## config.mk

```make
export PLATFORM = ihp-sg13g2
export DESIGN_NAME = mult_param
export DESIGN_NICKNAME = d
export VERILOG_FILES = /design/src/rtl/mult_param.sv
export SDC_FILE = /design/constraint.sdc
export NUM_CORES = 1
export LEC_CHECK = 0
export BUFFER_PORTS_ARGS = -buffer_cell sg13g2_buf_2
export CAP_MARGIN = 20
export CORE_MARGIN = 35
export CORE_UTILIZATION = 60
export CTS_BUF_LIST = sg13g2_buf_4 sg13g2_buf_8 sg13g2_buf_16
export CTS_CLUSTER_DIAMETER = 50
export DETAILED_ROUTE_END_ITERATION = 8
export PLACE_DENSITY = 0.85
export SETUP_SLACK_MARGIN = 0.05
export SYNTH_ARGS = -nofsm -noshare
export SYNTH_HDL_FRONTEND = slang
export SYNTH_SLANG_ARGS = --single-unit
export TNS_END_PERCENT = 1
```

## constraint.sdc

```tcl
create_clock -name clk -period 3.4 [get_ports clk]
set_input_delay 0.17 -clock clk [delete_from_list [all_inputs] [get_ports clk]]
set_output_delay 0.17 -clock clk [all_outputs]
set_load 0.01 [all_outputs]
```

## src/rtl/mult_param.sv

```systemverilog
// Parametrised radix-2 Booth sequential multiplier with start/done handshake.
// Optional macro MULT_ZERO_BYPASS_EN: zero operands finish in one cycle without asserting MultBusy.
module mult_param #(
  parameter int WIDTH = 32
) (
  input  logic             clk,
  input  logic             reset_n,
  input  logic             MultInit,
  input  logic             MultSigned,
  input  logic [WIDTH-1:0] A_Out,
  input  logic [WIDTH-1:0] B_Out,
  output logic             MultBusy,
  output logic             MultStop,
  output logic [WIDTH-1:0] Mult_High_Out,
  output logic [WIDTH-1:0] Mult_Low_Out
);

  localparam int CW = $clog2(WIDTH + 2);

  typedef enum logic [1:0] {
    IDLE,
    RUN,
    DONE
  } state_t;

  state_t multState, nextState;

  logic [WIDTH+1:0] accReg;
  logic [WIDTH:0]   mcandReg;
  logic [WIDTH:0]   mplierReg;
  logic             boothReg;
  logic [CW-1:0]    countReg;
  logic             bypassReg;

  logic [WIDTH:0]   aExt;
  logic [WIDTH:0]   bExt;
  logic [WIDTH+1:0] mcandWide;
  logic [WIDTH+1:0] sumVal;
  logic [WIDTH+1:0] accShift;
  logic [WIDTH:0]   mplierShift;
  logic             startOk;
  logic             lastIter;
  logic             zeroOp;

  assign aExt      = {MultSigned & A_Out[WIDTH-1], A_Out};
  assign bExt      = {MultSigned & B_Out[WIDTH-1], B_Out};
  assign mcandWide = {mcandReg[WIDTH], mcandReg};
  assign startOk   = MultInit && (multState != RUN);
  assign lastIter  = (multState == RUN) && (countReg == CW'(1));

`ifdef MULT_ZERO_BYPASS_EN
  assign zeroOp = (A_Out == '0) || (B_Out == '0);
`else
  assign zeroOp = 1'b0;
`endif

  // Booth step: add/subtract on {LSB, Booth bit}, then arithmetic shift of {acc, mplier, booth}
  always_comb begin
    sumVal = accReg;
    case ({mplierReg[0], boothReg})
      2'b01:   sumVal = accReg + mcandWide;
      2'b10:   sumVal = accReg - mcandWide;
      default: sumVal = accReg;
    endcase
    accShift    = {sumVal[WIDTH+1], sumVal[WIDTH+1:1]};
    mplierShift = {sumVal[0], mplierReg[WIDTH:1]};
  end

  always_ff @(posedge clk) begin
    if (!reset_n) begin
      multState <= IDLE;
    end else begin
      multState <= nextState;
    end
  end

  always_comb begin
    nextState = multState;
    MultBusy  = 1'b0;
    MultStop  = 1'b0;
    case (multState)
      IDLE: begin
        if (MultInit) nextState = RUN;
      end
      RUN: begin
        MultBusy = !bypassReg;
        if (countReg == CW'(1)) nextState = DONE;
      end
      DONE: begin
        MultStop = 1'b1;
        if (MultInit) nextState = RUN;
        else          nextState = IDLE;
      end
      default: nextState = IDLE;
    endcase
  end

  // A bypassed zero operation runs a single silent iteration on zeroed operands
  always_ff @(posedge clk) begin
    if (!reset_n) begin
      accReg        <= '0;
      mcandReg      <= '0;
      mplierReg     <= '0;
      boothReg      <= 1'b0;
      countReg      <= '0;
      bypassReg     <= 1'b0;
      Mult_High_Out <= '0;
      Mult_Low_Out  <= '0;
    end else if (startOk) begin
      accReg    <= '0;
      boothReg  <= 1'b0;
      bypassReg <= zeroOp;
      if (zeroOp) begin
        mcandReg  <= '0;
        mplierReg <= '0;
        countReg  <= CW'(1);
      end else begin
        mcandReg  <= aExt;
        mplierReg <= bExt;
        countReg  <= CW'(WIDTH + 1);
      end
    end else if (multState == RUN) begin
      accReg    <= accShift;
      mplierReg <= mplierShift;
      boothReg  <= mplierReg[0];
      countReg  <= countReg - CW'(1);
      if (lastIter) begin
        Mult_High_Out <= {accShift[WIDTH-2:0], mplierShift[WIDTH]};
        Mult_Low_Out  <= mplierShift[WIDTH-1:0];
      end
    end
  end

endmodule

```

==> results of run 1 <==
==> synth_stat cells, types with 17 or more instances <==
cell | number | area share [%]
inv_1 | 37 | 1.0
and2_1 | 22 | 0.99
nand3_1 | 55 | 2.5
dfrbpq_1 | 172 | 42
a21oi_1 | 173 | 7.8
nand2_1 | 167 | 6.0
a22oi_1 | 18 | 0.97
nor3_1 | 55 | 2.5
buf_1 | 109 | 3.9
o21ai_1 | 82 | 3.7
nor2_1 | 252 | 9.1
mux2_1 | 35 | 3.2
xor2_1 | 20 | 1.4
buf_2 | 17 | 0.77
xnor2_1 | 79 | 5.7
==> cells by family (layout without fill, tap and decap cells) <==
family,after synthesis,after routing
XOR/XNOR,99,99
AND/OR/NAND/NOR,648,648
multiplexers,35,35
flip-flops,172,172
AO/OA/AOI/OAI,306,306
buffers and inverters,167,412
other,1,172
==> worst max-delay path, stage by stage, from the launching register on <==
cell and delay (ns):
dfrbpq_1 0.22, buf_2 0.14, inv_1 0.09, nor2_1 0.10, a22oi_1 0.19, buf_1 0.12
a21oi_1 0.07, or4_1 0.24, a221oi_1 0.26, a221oi_1 0.13, buf_2 0.11, a221oi_1 0.17
o21ai_1 0.11, a21o_1 0.14, a21o_2 0.15, a21o_2 0.15, o21ai_1 0.10, a22oi_1 0.11
nor2_2 0.10, xnor2_1 0.14, and3_1 0.17, o21ai_1 0.07, a21oi_1 0.08
==> per-stage QoR <==
step                setup TNS (ns)  hold slack (ns)  std cells  cell area [µm²]
detailed placement               0            0.290       1734            22400
CTS                              0          0.00345       1818            24400
floorplan                        0            0.279       1599            21300
global route                -0.258          0.00536       1844            24700
finish                           0           0.0216       1844            24700
global placement                 0            0.287       1734            22400
==> placed cells by master, fill, tap and decap left out, types with 4 or more instances in the layout <==
master         instances
nor2_1               251
and2_1                22
xor2_1                20
tiehi                172
and4_1                 5
nor2_2                 5
nand4_1               15
or3_1                  4
nor4_2                 4
nor3_1                54
nand3b_1               6
a21o_1                14
nor4_1                 4
nand2_1              167
xnor2_1               79
inv_1                 49
buf_16                16
a21oi_1              171
a22oi_1               18
a221oi_1              15
o21ai_1               82
mux2_1                35
and3_1                13
or4_1                  6
buf_1                148
buf_2                139
a21oi_2                4
dlygate4sd3_1         25
nor2b_1               14
nand2b_1               6
buf_8                 33
nand3_1               55
or2_1                  9
dfrbpq_1             171
==> per-layer routing <==
layer	wire length, µm	part of all wire (%)	vias to the layer above	global-route usage, %
Metal3	19200	42	426	13.8
Metal4	2600	5.7	4	0.429
Metal2	23800	52	4980	22.4
Metal5	9	0.020	-	0
Metal1	-	-	5568	-
==> state kept, by name, indices dropped and copies added, names as in the netlist <==
name / flops
Mult_Low_Out: 32
mplierReg: 33
Mult_High_Out: 32
multState: 2
boothReg: 1
countReg: 6
mcandReg: 33
accReg: 33
==> where the power goes <==
group / internal, W / total [W] / switching (W)
logic: 0.000327 / 0.000815 / 0.000488
clock network: 0.00141 / 0.00209 / 0.000688
registers: 0.00286 / 0.00292 / 0.0000608
==> path summary, 6_finish.rpt <==
path | start | endpoint | slack (ns)
hold reg to reg | Mult_Low_Out[0] | Mult_Low_Out[0] | 0.30
setup reg to reg | mcandReg[0] | Mult_High_Out[31] | 0.09
hold / removal | MultSigned | mcandReg[32] | 0.02
setup / recovery | mcandReg[0] | Mult_High_Out[31] | 0.09
==> area by class of cell <==
cell class                      instances  area, µm²  area share [%]
Inverter                               37        201           0.817
Multi-Input combinational cell       1088      10400            42.3
Timing Repair Buffer                  314       2770            11.2
Clock buffer                           49       1500            6.10
Tie cell                              172       1250            5.06
Clock inverter                         12       65.3           0.265
Sequential cell                       172       8430            34.2
==> repair_timing <==
item / in CTS / in global routing
endpoints found under the setup margin: 0 / 12
hold endpoints to repair: 24 / 2
hold buffers: 23 / 2
gates resized for setup: 0 / 12
setup buffers: 0 / 24
==> impl_metrics.py, run 1 <==
metrics = {
    "drt": {
        "post_drt_wl_per_cell_um": 24.7,
        "wirelength_um": 45600,
        "ant_nets": 0,
        "drcViolationCount": 0,
        "dr_total_vias": 11000,
        "dr.pass1.iters": 5,
        "viasPerCell": 5.95,
        "drt_iter0_markers": 707,
    },
    "clock_network": {
        "clkTransAtPathRegs_ns": 0.03,
        "cts_tree": "done",
        "clk_latency_ns": 0.37,
        "cts_buffers": 49,
        "cts.sink_count": 172,
        "cts-root-buf": "buf_8",
        "clockBufferDepth": 3,
        "ctsHtreeMaxLevel": 5,
    },
    "min_path": {
        "min_path_cells": 3,
        "hold_path_class": "in -> reg",
    },
    "run_status": {
        "status": "complete, but fails checks",
        "violations": "max-fanout violations",
    },
    "synthesis": {
        "ys_ff_latch": 172,
        "syn_avg_cell_area_um2": 14.1,
        "yosys.area_share.simple_pct": 26.7,
        "syn_inst": 1428,
        "synth.area.mux_share_pct": 3.16,
        "ys_seq_area_share_pct": 41.9,
        "synthXorXnorAreaFrac_pct": 7.15,
        "synth_compound_area_share_pct": 14.7,
        "yosysUniqueCellTypes": 38,
        "ys.flop_type": "dfrbpq_1",
        "yosysWarnings": 1,
        "synthesis.area_um2": 20100,
        "synth_comb_area_leader": "simple AND/OR/NAND/NOR gates",
    },
    "sta": {
        "min_period_ns": 3.31,
        "timing.final.crit_share_pct": 97.3,
        "tightest_slew_ns": 0.329,
        "slew_viol_final": 0,
        "slew_headroom_pct": 86.9,
        "setup_violations": 0,
        "drv_fanout": 1,
        "max_freq_mhz": 302,
        "setup_slack_ns": 0.0931,
        "rsz0062_at_grt": "true",
        "skew_ns": 0.00641,
        "finalHoldViolCount": 0,
    },
    "critical_path": {
        "cp.arrival_ns": 3.54,
        "path_class": "reg -> reg",
        "critPathCaptureType": "flop",
        "cp.required_ns": 3.64,
        "rr_worst_depth": 22,
        "worst_setup_path_start_kind": "flop",
        "cp_max_fo": 6,
    },
    "layout": {
        "area_growth_syn_to_layout_pct": 22.6,
        "drive_above_1_share_pct": 11.6,
        "diodes": 0,
        "fin_nets": 1902,
        "n_fill_cell": 1432,
        "utilization_pct": 75.9,
    },
    "place": {
        "hpwl_um": 34600,
        "port_buffers": 133,
        "gp_congestion": 0.530,
        "post-place-ws_ns": 0.188,
    },
    "floorplan": {
        "ioPinCount": 134,
        "rows": 47,
        "core-area_um2": 32500,
        "dieArea_um2": 64000,
        "initial_core_util_pct": 61.9,
        "die_width_um": 253,
        "taps": 0,
        "die_h_um": 253,
    },
    "grt": {
        "grt_max_degree": 17,
        "grt_use_total_pct": 8.92,
        "first_global_vias": 10600,
        "overflow": 0,
        "grt_antenna_before_repair": 0,
        "grt_first_pass_wirelength_um": 69300,
    },
    "pwr": {
        "powerDensity_nw_per_um2": 236,
        "max-vdd-ir-drop_mv": 5.28,
        "leakage_nw": 645,
        "power.total_w": 0.00583,
    },
    "job": {
        "maxCapViolCount": 0,
    },
}
Note: power is estimated with default switching activity, not from simulation.
==> run 2: changes to the inputs <==
--- a/config.mk
+++ b/config.mk
@@ -13,6 +13,7 @@
 export CTS_CLUSTER_DIAMETER = 50
 export DETAILED_ROUTE_END_ITERATION = 8
 export PLACE_DENSITY = 0.85
+export REMOVE_ABC_BUFFERS = 1
 export SETUP_SLACK_MARGIN = 0.05
 export SYNTH_ARGS = -nofsm -noshare
 export SYNTH_HDL_FRONTEND = slang
==> impl_metrics.py, run 2 (synthesis results as in run 1) <==
metrics = {
    "clock_network": {
        "clockBufferDepth": 3,
        "cts_tree": "done",
        "clkTransAtPathRegs_ns": 0.03,
        "ctsHtreeMaxLevel": 5,
        "cts.sink_count": 172,
        "cts_buffers": 49,
        "clk_latency_ns": 0.37,
        "cts-root-buf": "buf_8",
    },
    "critical_path": {
        "cp.required_ns": 3.65,
        "critPathCaptureType": "flop",
        "cpMostUsedCell": "o21ai_1",
        "cp.arrival_ns": 3.49,
        "r2r_slack_ns": 0.16,
        "critPathBufInv": 1,
        "path_cells": "buf_4 -> or4_1 -> o21ai_1 -> a22oi_1 -> or2_1 -> and4_1 -> a221oi_1 -> a221oi_1 -> a221oi_1 -> o21ai_1 -> a21o_1 -> a21o_2 -> a21o_2 -> o21ai_1 -> a22oi_1 -> or2_1 -> a22oi_1 -> xnor2_1 -> o21ai_1 -> and2_1",
        "cp_max_fo": 7,
        "path_class": "reg -> reg",
        "slowest_delay_ns": 0.30,
        "cpLargestDelayFamily": "compound AO/OA/AOI/OAI gates",
        "slowest_stage": "or4_1",
        "worst_setup_path_start_kind": "flop",
    },
    "sta": {
        "setup-tns-final_ns": 0,
        "rsz0062_at_grt": "true",
        "slew_viol_final": 0,
        "max_freq_mhz": 309,
        "skew_ns": 0.00999,
        "setup_slack_ns": 0.160,
        "tightest_slew_ns": 0.421,
        "slew_headroom_pct": 83.2,
        "drv_fanout": 1,
        "setup_violations": 0,
        "timing.final.crit_share_pct": 95.3,
        "timing.hold.ws_ns": 0.0867,
        "finalHoldViolCount": 0,
        "min_period_ns": 3.24,
    },
    "layout": {
        "diodes": 0,
        "n_fill_cell": 1474,
        "final_cell_mix": "nor2_1 (251), a21oi_1 (173), dfrbpq_1 (172), tiehi (172), nand2_1 (167)",
        "layout_commonest_cell": "nor2_1",
        "area_growth_syn_to_layout_pct": 22.9,
        "drive_above_1_share_pct": 11.6,
        "utilization_pct": 76.1,
        "reg_top3": "accReg x33, mcandReg x33, mplierReg x33",
        "fin_nets": 1901,
    },
    "pwr": {
        "power.total_w": 0.00581,
        "powerDensity_nw_per_um2": 235,
        "leakage_nw": 631,
        "max-vdd-ir-drop_mv": 4.90,
    },
    "run_status": {
        "violations": "max-fanout violations",
        "status": "complete, but fails checks",
    },
    "grt": {
        "grt_antenna_before_repair": 0,
        "overflow": 0,
        "grt_max_degree": 17,
        "first_global_vias": 10600,
        "grt_use_total_pct": 8.88,
        "grt_first_pass_wirelength_um": 69700,
    },
    "drt": {
        "ant_nets": 0,
        "post_drt_wl_per_cell_um": 24.1,
        "drt_iter0_markers": 611,
        "wirelength_um": 44400,
        "viasPerCell": 5.87,
        "dr.pass1.iters": 5,
        "drcViolationCount": 0,
        "dr_total_vias": 10800,
    },
    "job": {
        "maxCapViolCount": 0,
    },
    "floorplan": {
        "taps": 0,
        "die_h_um": 253,
        "die_width_um": 253,
        "ioPinCount": 134,
        "rows": 47,
        "dieArea_um2": 64000,
        "core-area_um2": 32500,
        "initial_core_util_pct": 61.9,
    },
    "place": {
        "post-place-ws_ns": 0.120,
        "hpwl_um": 34100,
        "port_buffers": 133,
        "gp_congestion": 0.539,
    },
    "min_path": {
        "hold_path_class": "in -> reg",
    },
}
## run 2: changes by cell type in the layout (fill, tap and decap cells not counted), sizes merged
cell         before  now
dlygate4sd3      25   33
buf             338  329
## run 2: worst paths after layout
kind	startpoint	to	cells after the start
worst max register to register	mcandReg[0]	accReg[31]	20
worst min register to register	Mult_Low_Out[3]	Mult_Low_Out[3]	2
worst min-delay path	reset_n	accReg[24]	3
worst max-delay path	mcandReg[0]	accReg[31]	20
## run 2: layer usage
metal	part of all wire [%]	global-route usage [%]	wire length (µm)	vias to the layer above
Metal3	43	13.7	19300	430
Metal2	51	22.4	22700	4816
Metal4	5.5	0.389	2440	2
Metal1	-	-	-	5567
Metal5	0.0090	0	4	-
## run 2: metrics by stage
stage               cell area, µm²  cells
global placement             22400   1730
floorplan                    20300   1469
CTS                          24500   1824
finish                       24700   1843
detailed placement           22400   1730
global route                 24700   1843
## run 2: report_power, final
group | internal (W) | switching [W]
clock network | 0.00141 | 0.000682
logic | 0.000328 | 0.000477
registers | 0.00286 | 0.0000587
total | 0.00459 | 0.00122
## run 2: cell type report
class                           instances  area, µm²  area share, %
Sequential cell                       172       8430           34.1
Clock buffer                           49       1500           6.08
Inverter                               37        201          0.815
Clock inverter                         12       65.3          0.264
Timing Repair Buffer                  313       2840           11.5
Tie cell                              172       1250           5.05
Multi-Input combinational cell       1088      10400           42.2
## run 2: tightest hold or removal path: cells and delay by family
kind / cells / cell delay, ns
simple gates: 2 / 0.18
buf+inv: 1 / 0.07
## run 2: repair_timing
action / 4_1_cts / 5_1_grt
setup buffers: 0 / 19
pin swaps: 2 / 20
endpoints found under the hold margin: 33 / 0
hold buffers: 33 / 0
gates resized for setup: 0 / 13
setup endpoints to repair: 1 / 9
